`config.mk`:
```
export PLATFORM = ihp-sg13g2
export DESIGN_NAME = avg_pool_engine_flat
export DESIGN_NICKNAME = d
export VERILOG_FILES = /design/src/rtl/avg_pool_engine_if.sv /design/src/rtl/avg_pool_engine.sv /design/src/flat_wrapper.sv
export SDC_FILE = /design/constraint.sdc
export NUM_CORES = 1
export LEC_CHECK = 0
export ABC_AREA = 0
export BUFFER_PORTS_ARGS = -buffer_cell sg13g2_buf_2
export CAP_MARGIN = 20
export CORE_UTILIZATION = 30
export DETAILED_ROUTE_END_ITERATION = 6
export SYNTH_ARGS = -nofsm -noshare
export SYNTH_HDL_FRONTEND = slang
export SYNTH_SLANG_ARGS = --single-unit
```
`constraint.sdc`:
```
create_clock -name clock -period 1.8 [get_ports clock]
set_input_delay 0.18 -clock clock [delete_from_list [all_inputs] [get_ports clock]]
set_output_delay 0.18 -clock clock [all_outputs]
set_load 0.1 [all_outputs]
```
`src/rtl/avg_pool_engine_if.sv`:
```
// Activation stream in, pooled-result handshake out, between the pool engine and its controller.
interface avg_pool_engine_if #(
    parameter int unsigned DATA_WIDTH = 16
);
    logic                         in_valid;
    logic signed [DATA_WIDTH-1:0] in_data;
    logic                         in_ready;
    logic                         rf_enable;
    logic signed [DATA_WIDTH-1:0] pool_out;
    logic                         pool_done;

    modport master (
        input  in_valid,
        input  in_data,
        input  rf_enable,
        output in_ready,
        output pool_out,
        output pool_done
    );

    modport slave (
        output in_valid,
        output in_data,
        output rf_enable,
        input  in_ready,
        input  pool_out,
        input  pool_done
    );
endinterface

```
`src/rtl/avg_pool_engine.sv`:
```
// Average-pooling engine: averages WIN-sample windows and hands each result to the
// data controller over the pool_done / rf_enable handshake; tile_done after NUM_OUT results.
module avg_pool_engine #(
    parameter int unsigned DATA_WIDTH = 16,
    parameter int unsigned WIN_LOG2   = 2,
    parameter int unsigned NUM_OUT    = 8,
    parameter int unsigned ADDR_WIDTH = 11
) (
    input  logic                  clock,
    input  logic                  reset,
    input  logic                  start,
    avg_pool_engine_if.master     bus,
    output logic [ADDR_WIDTH-1:0] apool_addr,
    output logic [7:0]            out_count,
    output logic                  busy,
    output logic                  tile_done
);

    localparam int unsigned WIN   = 1 << WIN_LOG2;
    localparam int unsigned ACC_W = DATA_WIDTH + WIN_LOG2;
    localparam int unsigned CNT_W = (WIN_LOG2 > 0) ? WIN_LOG2 : 1;

    typedef enum logic [1:0] {
        IDLE  = 2'd0,
        ACCUM = 2'd1,
        HOLD  = 2'd2,
        DONE  = 2'd3
    } state_t;

    state_t                   state_q, state_d;
    logic signed [ACC_W-1:0]  acc_q, acc_d;
    logic [CNT_W-1:0]         elem_q, elem_d;
    logic [ADDR_WIDTH-1:0]    addr_d;
    logic [7:0]               cnt_d;
    logic signed [DATA_WIDTH-1:0] pool_out_d;
    logic                     pool_done_d;
    logic                     in_ready_d;
    logic                     busy_d;
    logic                     tile_done_d;
    logic                     accept;
    logic signed [ACC_W-1:0]  sum;

    assign accept = bus.in_valid & bus.in_ready;
    assign sum    = acc_q + ACC_W'(bus.in_data);

    // Next-state and next-output decode
    always_comb begin
        state_d     = state_q;
        acc_d       = acc_q;
        elem_d      = elem_q;
        addr_d      = apool_addr;
        cnt_d       = out_count;
        pool_out_d  = bus.pool_out;
        pool_done_d = bus.pool_done;

        case (state_q)
            IDLE: begin
                if (start) begin
                    state_d = ACCUM;
                    acc_d   = '0;
                    elem_d  = '0;
                    addr_d  = '0;
                    cnt_d   = '0;
                end
            end
            ACCUM: begin
                if (accept) begin
                    addr_d = apool_addr + ADDR_WIDTH'(1);
                    if (elem_q == CNT_W'(WIN - 1)) begin
                        // Arithmetic shift floors toward -inf; the window mean always fits DATA_WIDTH.
                        pool_out_d  = DATA_WIDTH'(sum >>> WIN_LOG2);
                        pool_done_d = 1'b1;
                        acc_d       = '0;
                        elem_d      = '0;
                        state_d     = HOLD;
                    end else begin
                        acc_d  = sum;
                        elem_d = elem_q + CNT_W'(1);
                    end
                end
            end
            HOLD: begin
                if (bus.rf_enable) begin
                    pool_done_d = 1'b0;
                    cnt_d       = out_count + 8'd1;
                    state_d     = (out_count == 8'(NUM_OUT - 1)) ? DONE : ACCUM;
                end
            end
            DONE: begin
                state_d = IDLE;
            end
            default: begin
                state_d = IDLE;
            end
        endcase

        in_ready_d  = (state_d == ACCUM);
        busy_d      = (state_d != IDLE);
        tile_done_d = (state_d == DONE);
    end

    // State and output registers
    always_ff @(posedge clock or negedge reset) begin
        if (!reset) begin
            state_q       <= IDLE;
            acc_q         <= '0;
            elem_q        <= '0;
            apool_addr    <= '0;
            out_count     <= '0;
            bus.pool_out  <= '0;
            bus.pool_done <= 1'b0;
            bus.in_ready  <= 1'b0;
            busy          <= 1'b0;
            tile_done     <= 1'b0;
        end else begin
            state_q       <= state_d;
            acc_q         <= acc_d;
            elem_q        <= elem_d;
            apool_addr    <= addr_d;
            out_count     <= cnt_d;
            bus.pool_out  <= pool_out_d;
            bus.pool_done <= pool_done_d;
            bus.in_ready  <= in_ready_d;
            busy          <= busy_d;
            tile_done     <= tile_done_d;
        end
    end

endmodule

```
`src/flat_wrapper.sv`:
```
// flat-port wrapper written by rule: the top's interface ports become plain ports
module avg_pool_engine_flat 
#(
    parameter int unsigned DATA_WIDTH = 16,
    parameter int unsigned WIN_LOG2   = 2,
    parameter int unsigned NUM_OUT    = 8,
    parameter int unsigned ADDR_WIDTH = 11
)
  (clock, reset, start, apool_addr, out_count, busy, tile_done, bus_in_valid, bus_in_data, bus_rf_enable, bus_in_ready, bus_pool_out, bus_pool_done);
  avg_pool_engine_if #(.DATA_WIDTH(DATA_WIDTH)) bus_i ();
  input  logic clock;
  input  logic reset;
  input  logic start;
  output logic [ADDR_WIDTH-1:0] apool_addr;
  output logic [7:0] out_count;
  output logic busy;
  output logic tile_done;
  input wire logic [$bits(bus_i.in_valid)-1:0] bus_in_valid;
  input wire logic [$bits(bus_i.in_data)-1:0] bus_in_data;
  input wire logic [$bits(bus_i.rf_enable)-1:0] bus_rf_enable;
  output wire logic [$bits(bus_i.in_ready)-1:0] bus_in_ready;
  output wire logic [$bits(bus_i.pool_out)-1:0] bus_pool_out;
  output wire logic [$bits(bus_i.pool_done)-1:0] bus_pool_done;
  assign bus_i.in_valid = bus_in_valid;
  assign bus_i.in_data = bus_in_data;
  assign bus_i.rf_enable = bus_rf_enable;
  assign bus_in_ready = bus_i.in_ready;
  assign bus_pool_out = bus_i.pool_out;
  assign bus_pool_done = bus_i.pool_done;
  avg_pool_engine #(.DATA_WIDTH(DATA_WIDTH), .WIN_LOG2(WIN_LOG2), .NUM_OUT(NUM_OUT), .ADDR_WIDTH(ADDR_WIDTH)) u_core (.clock(clock), .reset(reset), .start(start), .bus(bus_i), .apool_addr(apool_addr), .out_count(out_count), .busy(busy), .tile_done(tile_done));
endmodule
```
==> flow_summary.yaml, run 1 <==
detailed_routing:
  dr.pass1.iters: 4
  wl_per_cell_um: 24.0
  drtIter0Drc: 294
  wl_metal4_um: 366
  via_per_inst: 6.07
  postRouteAntennaNets: 0
  wl_metal3_um: 5430
  drc: 0
  highest_layer: "Metal4"
  metal2Wirelength_um: 7590
  wl_um: 13400
  num_vias: 3381
power:
  power.switching_mw: 2.48
  switching_share: 0.350
  p_comb_frac: 0.351
  seqPwrFrac: 0.376
  p_leak_nw: 916
  pwr-share-clk: 0.273
  intPower_mw: 4.61
  ir_worst_vdd_uv: 7060
  p_per_area_nw_per_um2: 867
floorplanning:
  start_util: 0.305
  fp.dieW_um: 185
  rows: 39
  tap_cells: 0
  ioPinCount: 60
  die_h_um: 185
  die_area_sq_um: 34100
  core_sq_um: 22000
sta:
  slew_headroom: 0.845
  whs_ps: 85.4
  drv_fanout: 1
  fmax_mhz: 578
  drv_slew: 0
  worst_pin_slew_ps: 389
  setup_viol: 0
  fin_skew_ps: 4.50
  rsz0062_at_grt: "true"
  fin_crit_ps: 1730
  hold_viol_final: 0
  fin_crit_sh: 0.961
clock_tree:
  cts_tree: "done"
  cts_buffers: 17
  path_clk_slew_ps: 30
  htree_num_levels: 4
  clockBufferDepth: 2
  clk_latency_ps: 290
  cts.sinks: 61
  root_buffer: "buf_8"
hold_path:
  hold_class: "primary input to register"
  hold_depth: 3
grt:
  grtUsageTotal: 0.0546
  first_global_vias: 3256
  grt_antenna_before_repair: 0
  grt_pass1_wl_um: 21000
  grt_max_degree: 17
  grt_remaining_overflow: 0
yosys:
  seq_area_frac_synth: 0.445
  synth_cell_type_count: 35
  syn_avg_cell_area_sq_um: 15.2
  netlist_instances: 441
  ys_ff_latch: 61
  syn_area_sq_um: 6710
  syn_nets: 462
  yosysWarnings: 1
placed_design:
  gp_congestion: 0.481
  numPortBuffers: 59
  dp_hpwl_um: 10300
finish:
  utilization: 0.372
  area.growth.synth_to_final_pct: 22.0
  diodes: 0
  drive_gt1_frac: 0.169
  final_nets: 565
run:
  cap_violations: 0
setup_path:
  worstPathArrival_ps: 1900
  crit_required_ps: 1970
  crit_fanout: 6
  startpoint_type: "register"
  worst-setup-path-type: "register to register"
  crit_path_end_kind: "register"
  rr_worst_depth: 10
outcome:
  outcome: "finished with violations"
  failed_checks: "fanout limit"
-- layout by cell type (no fill, tap or decap), types with 5 or more instances in the layout --
cell	instances
buf_16	16
xor2_1	20
nand2_1	60
dfrbpq_1	58
a21oi_1	19
or2_1	10
xnor2_1	14
nor2_1	37
nand3_1	25
a22oi_1	5
nand4_1	5
and2_1	6
nand2b_1	6
buf_2	61
buf_1	67
a21o_1	21
nor3_1	9
inv_1	13
o21ai_1	63
-- cells by family (layout without fill, tap and decap cells) --
kind of cell / after synthesis / in the layout / synth area share
DFF: 61 / 61 / 0.445
buffers and inverters: 43 / 159 / 0.0638
AOI/OAI and AO/OA: 114 / 114 / 0.171
xor gates and xnor gates: 34 / 34 / 0.0736
and+or+nand+nor: 186 / 186 / 0.238
muxes: 3 / 3 / 0.00811
-- area by class of cell --
type | instances | area (sq um)
clock buffer | 29 | 836
fill | 1399 | 13800
timing repair buffer | 117 | 976
clock inverter | 3 | 16.3
inverter | 10 | 54.4
multi-input combinational | 337 | 3310
sequential | 61 | 2990
-- through the flow --
step	TNS [ps]	instance area [sq um]	cells	setup slack, ps	total power [mW]
4_1_cts	0	8090	549	9.40	7.08
3_3_place_gp	0	7230	516	13.6	5.05
6_report	0	8180	557	69.8	7.10
2_1_floorplan	0	6710	441	34.4	4.66
3_5_place_dp	-52.7	7230	516	-26.1	5.11
5_1_grt	-394	8180	557	-63.7	7.46
-- power groups by stage --
stage | sequential [mW] | combinational [mW] | clock (mW)
2_1_floorplan | 3.39 | 1.27 | 0
3_3_place_gp | 2.66 | 2.39 | 0
3_5_place_dp | 2.68 | 2.43 | 0
4_1_cts | 2.67 | 2.45 | 1.97
5_1_grt | 2.71 | 2.71 | 2.04
6_report | 2.67 | 2.49 | 1.94
-- cell usage after synthesis --
| cell type | number | area share |
|---|---|---|
| a21o_1 | 21 | 0.040 |
| a21o_2 | 1 | 0.0022 |
| a21oi_1 | 20 | 0.027 |
| a21oi_2 | 2 | 0.0043 |
| a221oi_1 | 2 | 0.0043 |
| a22oi_1 | 5 | 0.0081 |
| and2_1 | 7 | 0.0095 |
| and3_1 | 4 | 0.0076 |
| and4_1 | 2 | 0.0043 |
| buf_1 | 17 | 0.018 |
| buf_16 | 1 | 0.0068 |
| buf_2 | 9 | 0.012 |
| buf_4 | 2 | 0.0043 |
| buf_8 | 4 | 0.014 |
| dfrbpq_1 | 61 | 0.45 |
| inv_1 | 10 | 0.0081 |
| mux2_1 | 3 | 0.0081 |
| nand2_1 | 60 | 0.065 |
| nand2_2 | 2 | 0.0032 |
| nand2b_1 | 6 | 0.0081 |
| nand3_1 | 25 | 0.034 |
| nand3b_1 | 4 | 0.0076 |
| nand4_1 | 5 | 0.0081 |
| nor2_1 | 38 | 0.041 |
| nor2_2 | 1 | 0.0016 |
| nor2b_1 | 4 | 0.0054 |
| nor3_1 | 9 | 0.012 |
| nor4_1 | 1 | 0.0016 |
| o21ai_1 | 63 | 0.085 |
| or2_1 | 10 | 0.014 |
| or2_2 | 2 | 0.0032 |
| or3_1 | 2 | 0.0038 |
| or4_1 | 4 | 0.0087 |
| xnor2_1 | 14 | 0.030 |
| xor2_1 | 20 | 0.043 |
-- sequential cells by signal, indices dropped and copies added, names as in the netlist --
register,flops
u_core.bus.in_ready,1
u_core.tile_done,1
u_core.busy,1
u_core.out_count,8
u_core.acc_q,18
u_core.state_q,2
u_core.bus.pool_out,16
u_core.elem_q,2
u_core.bus.pool_done,1
u_core.apool_addr,11
-- routing by layer --
metal	vias up	track usage
Metal5	-	0
Metal4	0	0
Metal3	83	0.0794
Metal2	1524	0.146
Metal1	1774	-
-- timing repair --
| action | 4_1_cts | 5_1_grt |
|---|---|---|
| pin swaps | 2 | 20 |
| setup buffers | 1 | 8 |
| resized for setup | 1 | 5 |
| gates cloned | 0 | 0 |
| setup endpoints to repair | 5 | 16 |
| hold buffers | 0 | 0 |
-- worst max-delay path, stage by stage, from the launching register on --
cell	delay [ps]
dfrbpq_2	200
xor2_1	120
nand4_1	100
a21o_1	160
a221oi_1	150
or4_1	130
and4_2	220
a21o_2	140
nand3_1	150
or4_1	200
nand4_1	50
-- path summary, 6_finish.rpt --
path | from | to | slack, ps
worst max-delay path | u_core.acc_q[4] | u_core.bus.pool_out[14] | 70
worst min-delay path | bus_in_data[0] | u_core.acc_q[0] | 90
worst max register to register | u_core.acc_q[4] | u_core.bus.pool_out[14] | 70
worst min register to register | u_core.bus.pool_out[3] | u_core.bus.pool_out[3] | 280
max in group asynchronous | reset | u_core.bus.pool_out[7] | 1180
min in group asynchronous | reset | u_core.apool_addr[8] | 280
(Power assumes the default switching activity.)
==> inputs of run 2 (changes only) <==
--- a/config.mk
+++ b/config.mk
@@ -5,7 +5,7 @@
 export SDC_FILE = /design/constraint.sdc
 export NUM_CORES = 1
 export LEC_CHECK = 0
-export ABC_AREA = 0
+export ABC_AREA = 1
 export BUFFER_PORTS_ARGS = -buffer_cell sg13g2_buf_2
 export CAP_MARGIN = 20
 export CORE_UTILIZATION = 30
==> run 2 against run 1 <==
Against the previous run:
- the run ends with fanout limit, setup timing unresolved
- largest cell class is now registers
- via count down 19%
- synthesized cell count down 16%
- critical path depth is 13 higher
- critical endpoint is now u_core.acc_q[1]
==> flow_summary.yaml, run 2 <==
floorplanning:
  rows: 36
  fp.dieW_um: 173
  ioPinCount: 60
  die_h_um: 173
  core_sq_um: 18700
  start_util: 0.304
  die_area_sq_um: 29800
  tap_cells: 0
setup_path:
  crit_fanout: 3
  crit_start: "u_core.acc_q[1]"
  crit_required_ps: 1990
  startpoint_type: "register"
  crit_path_end_kind: "register"
  worst-setup-path-type: "register to register"
  worstReg2RegEnd: "u_core.acc_q[1]"
  worstPathArrival_ps: 2040
  r2r_start: "u_core.acc_q[1]"
  rr_worst_depth: 23
  reg2reg_setup_slack_ps: -50
finish:
  final_nets: 521
  top_register: "u_core.acc_q"
  layout_commonest_cell: "nand2_1"
  largest_reg_flops: 18
  area.growth.synth_to_final_pct: 23.3
  final_cell_mix: "nand2_1 (62), buf_2 (60), dfrbpq_1 (59)"
  drive_gt1_frac: 0.204
  diodes: 0
  top_regs: "u_core.acc_q x18, u_core.bus.pool_out x16, u_core.apool_addr x11"
clock_tree:
  root_buffer: "buf_4"
  hold_buffers: 0
  path_clk_slew_ps: 30
  cts_tree: "done"
  clockBufferDepth: 2
  cts_buffers: 17
  cts.sinks: 61
  clk_latency_ps: 330
  htree_num_levels: 4
grt:
  grtUsageTotal: 0.0519
  grt_antenna_before_repair: 0
  grt_remaining_overflow: 0
  grt_pass1_wl_um: 17300
  grt_max_degree: 17
  first_global_vias: 2827
detailed_routing:
  wl_metal4_um: 91
  postRouteAntennaNets: 0
  via_per_inst: 5.45
  metal2Wirelength_um: 6280
  dr.pass1.iters: 4
  wl_um: 11400
  drc: 0
  wl_per_cell_um: 22.7
  wl_metal3_um: 4980
  num_vias: 2731
  drtIter0Drc: 102
sta:
  whs_ps: 63.7
  slew_headroom: 0.871
  setup_viol: 1
  rsz0062_at_grt: "true"
  drv_fanout: 1
  fin_ws_ps: -53.0
  fin_crit_sh: 1.03
  fin_skew_ps: 4.66
  fin_setup_tns_ps: -53.0
  fin_crit_ps: 1850
  fmax_mhz: 540
  hold_viol_final: 0
  drv_slew: 0
  worst_pin_slew_ps: 325
power:
  p_per_area_nw_per_um2: 864
  p_comb_frac: 0.392
  switching_share: 0.370
  intPower_mw: 3.82
  p_leak_nw: 767
  ir_worst_vdd_uv: 11400
  pwr-share-clk: 0.175
  seqPwrFrac: 0.433
  power.switching_mw: 2.24
hold_path:
  hold_depth: 3
  worstHoldStart: "bus_in_data[0]"
  hold_end: "u_core.acc_q[0]"
  hold_class: "primary input to register"
yosys:
  yosysWarnings: 1
  synth_top_area_cell: "dfrbpq_1"
  synth.area.top_cells: "dfrbpq_1 (53%), nand2_1 (8.2%), inv_1 (5.3%)"
  syn_avg_cell_area_sq_um: 15.3
  synth_cell_type_count: 24
  yosys.cell_count.top_type: "nand2_1"
  synth_top_area_frac: 0.525
  syn_nets: 393
  syn_area_sq_um: 5690
  ys_ff_latch: 61
  netlist_instances: 372
  synthFlopType: "dfrbpq_1"
  synth_commonest_cells: "nand2_1 (64), dfrbpq_1 (61), inv_1 (55)"
  seq_area_frac_synth: 0.525
placed_design:
  gp_congestion: 0.491
  dp_hpwl_um: 8470
  numPortBuffers: 59
outcome:
  failed_checks: "fanout limit, setup timing"
  outcome: "finished with violations"
run:
  cap_violations: 0
==> run 2: changes by cell type after synthesis, sizes merged, moves of 11 or more <==
cell	delta
inv	+45
o21ai	-32
buf	-28
a21o	-21
nand2	+19
or2	-11
==> run 2: cell families (layout without fill, tap and decap cells) <==
kind of cell,count (synthesis),count (layout),synth area share
DFF,61,61,0.525
muxes,12,12,0.0383
AOI/OAI and AO/OA,56,56,0.0900
xor gates and xnor gates,19,19,0.0485
and+or+nand+nor,164,164,0.239
buffers and inverters,60,189,0.0593
==> run 2: how the worst max path moves through the flow <==
stage,slack [ps],depth (start not counted),end
final,-50,23,u_core.acc_q[1]
after global routing,-180,23,u_core.acc_q[1]
after CTS,30,24,u_core.acc_q[16]
after detailed placement,-20,24,u_core.bus.pool_out[14]
after global placement,20,24,u_core.acc_q[16]
after floorplan,120,12,u_core.apool_addr[10]
==> run 2: power groups by stage <==
stage / sequential, mW / clock [mW] / combinational [mW]
global placement: 2.63 / 0 / 2.24
global route: 2.66 / 1.15 / 2.58
floorplan: 3.49 / 0 / 0.889
finish: 2.62 / 1.06 / 2.38
CTS: 2.62 / 1.09 / 2.28
detailed placement: 2.64 / 0 / 2.27
==> run 2: per-stage QoR <==
step           total power [mW]  cells   util  cell area [sq um]  worst slack, ps
6_report                   6.06    501  0.375               7010            -53.0
5_1_grt                    6.39    501  0.375               7010             -181
4_1_cts                    6.00    469  0.362               6760             32.1
3_5_place_dp               4.91    449  0.340               6350            -21.8
3_3_place_gp               4.87    449  0.340               6350             23.5
2_1_floorplan              4.38    372      -               5690              116
==> run 2: what timing repair did <==
action | CTS | global route
endpoints found under the setup margin | 0 | 9
endpoints found under the hold margin | 0 | 0
resized for setup | 0 | 6
setup buffers | 0 | 32
==> run 2: layout make-up <==
type	instances	area (sq um)
clock buffer	17	392
clock inverter	3	16.3
fill	1190	11700
inverter	55	299
multi-input combinational	251	2380
sequential	61	2990
timing repair buffer	114	936
==> run 2: per-layer routing <==
layer,global-route usage,share of wire
Metal4,0,0.0080
Metal2,0.125,0.55
Metal5,0,0
Metal3,0.0865,0.44
==> run 2: critical path, stage by stage, from the launching register on <==
cell,delay (ps)
dfrbpq_2,200
buf_1,80
buf_1,70
buf_1,60
buf_1,60
buf_1,60
buf_1,70
buf_1,80
buf_1,70
buf_1,60
buf_1,60
buf_1,60
buf_1,70
buf_1,70
buf_1,80
buf_1,70
buf_1,70
buf_1,60
buf_1,60
buf_1,60
buf_1,60
buf_1,60
nand2_1,60
o21ai_1,70
==> inputs of run 3 (changes only) <==
--- a/config.mk
+++ b/config.mk
@@ -10,6 +10,7 @@
 export CAP_MARGIN = 20
 export CORE_UTILIZATION = 30
 export DETAILED_ROUTE_END_ITERATION = 6
+export RECOVER_POWER = 25
 export SYNTH_ARGS = -nofsm -noshare
 export SYNTH_HDL_FRONTEND = slang
 export SYNTH_SLANG_ARGS = --single-unit
==> run 3 against run 2 <==
Against the previous run:
- the flow still finishes with violations (fanout limit, setup timing)
- via count down 0.26%
- cell area is essentially flat
- count of clock-buffer cells in the layout is the same
- critical path depth did not move
- first-iteration DRC count grew 4.9%
- global-route usage is the same
- non-clock buffer count unchanged
- wire length shrank 0.17%
- critical path type unchanged
- largest power group unchanged
- highest routed layer unchanged
==> flow_summary.yaml, run 3 (synthesized netlist as in run 2, its figures left out) <==
placed_design:
  dp_hpwl_um: 8470
  gp_congestion: 0.491
  placed_cell_area_sq_um: 6350
  dp.cells: 449
  numPortBuffers: 59
hold_path:
  hold_class: "primary input to register"
finish:
  drive_gt1_frac: 0.200
  top_register: "u_core.acc_q"
  top_regs: "u_core.acc_q x18, u_core.bus.pool_out x16, u_core.apool_addr x11"
  final_nets: 521
  diodes: 0
  seq_area_sq_um: 2990
  fill_cells: 1189
  area.growth.synth_to_final_pct: 23.3
  largest_reg_flops: 18
  instances_no_fill: 501
  final_cell_mix: "nand2_1 (62), dfrbpq_1 (59), inv_1 (58), buf_2 (58), buf_1 (56)"
  layout_commonest_cell: "nand2_1"
  stdcell_area_sq_um: 7010
  multi_input_area_sq_um: 2380
power:
  p_leak_nw: 767
  p_per_area_nw_per_um2: 864
  ir_worst_vdd_uv: 11500
detailed_routing:
  wl_per_cell_um: 22.6
  num_vias: 2724
  dr.pass1.iters: 4
  drtIter0Drc: 107
  wl_um: 11300
  via_per_inst: 5.44
  drc: 0
  postRouteAntennaNets: 0
setup_path:
  startpoint_type: "register"
  crit_path_end_kind: "register"
  crit_required_ps: 1980
  worstPathArrival_ps: 2040
  crit_fanout: 3
  worst-setup-path-type: "register to register"
sta:
  setup_viol: 1
  drv_slew: 0
  slew_headroom: 0.871
  fin_skew_ps: 4.56
  fin_crit_sh: 1.03
  fin_ws_ps: -53.9
  rsz0062_at_grt: "true"
  drv_fanout: 1
  fmax_mhz: 539
  hold_viol_final: 0
  fin_crit_ps: 1850
  fin_setup_tns_ps: -53.9
  worst_pin_slew_ps: 324
floorplanning:
  rows: 36
  fp.dieW_um: 173
  start_util: 0.304
  tap_cells: 0
  ioPinCount: 60
  die_h_um: 173
  core_sq_um: 18700
  die_area_sq_um: 29800
clock_tree:
  root_buffer: "buf_4"
  clockBufferDepth: 2
  clk_latency_ps: 330
  cts_buffers: 17
  htree_num_levels: 4
  cts.sinks: 61
  cts_tree: "done"
  path_clk_slew_ps: 30
grt:
  grt_antenna_before_repair: 0
  grt_pass1_wl_um: 17300
  first_global_vias: 2827
  grtUsageTotal: 0.0519
  grt_remaining_overflow: 0
  grt_max_degree: 17
run:
  cap_violations: 0
outcome:
  outcome: "finished with violations"
  failed_checks: "fanout limit, setup timing"
[run 3: cell types whose count changed in the layout (fill, tap and decap cells not counted)]
cell,before,now
buf_1,54,56
buf_2,60,58
[run 3: what timing repair did]
item,4_1_cts,5_1_grt
gates resized for setup,0,6
hold endpoints to repair,0,0
endpoints found under the setup margin,0,9
hold buffers,0,0
setup buffers,0,32
[run 3: worst paths after layout]
check                                         from                 endpoint  slack, ps  cells after the start
max in group asynchronous                    reset         u_core.acc_q[15]       1060                      3
max reg2reg                        u_core.acc_q[1]          u_core.acc_q[1]        -50                     23
min in group asynchronous                    reset         u_core.acc_q[14]        190                      1
min                                 bus_in_data[0]          u_core.acc_q[0]         60                      3
min reg2reg                u_core.bus.pool_out[14]  u_core.bus.pool_out[14]        300                      2
max                                u_core.acc_q[1]          u_core.acc_q[1]        -50                     23
[run 3: worst max-delay path: stages, from the launching register on]
cell and delay, ps:
dfrbpq_2 200, buf_1 80, buf_1 70, buf_1 60, buf_1 60, buf_1 60
buf_1 70, buf_1 80, buf_1 70, buf_1 60, buf_1 60, buf_1 60
buf_1 70, buf_1 60, buf_1 80, buf_1 70, buf_1 70, buf_1 60
buf_1 60, buf_1 60, buf_1 60, buf_1 60, nand2_1 60, o21ai_1 70
[run 3: layout make-up]
cell class              instances  share of cell area
repair buffers                114               0.133
clock buffers                  17              0.0559
inverters                      55              0.0427
multi-input cells             251               0.339
flip-flops and latches         61               0.427
clock inverters                 3             0.00233
[run 3: power by group]
group          switching, mW  internal (mW)
registers              0.155           2.47
logic                   1.70          0.678
clock network          0.389          0.672
total                   2.24           3.82
[run 3: per-layer routing]
metal	global-route usage	vias to the layer above	wire, um
Metal4	0	0	136
Metal1	-	1485	-
Metal3	0.0865	26	4960
Metal2	0.125	1213	6240
Metal5	0	-	0
[run 3: metrics by stage]
stage	util	hold slack, ps	setup slack, ps	power (mW)
after floorplan	-	271	116	4.38
after global placement	0.340	288	23.5	4.87
after CTS	0.362	46.3	32.1	6.00
after global routing	0.375	69.1	-181	6.39
after detailed placement	0.340	287	-21.8	4.91
final	0.375	62.5	-53.9	6.06
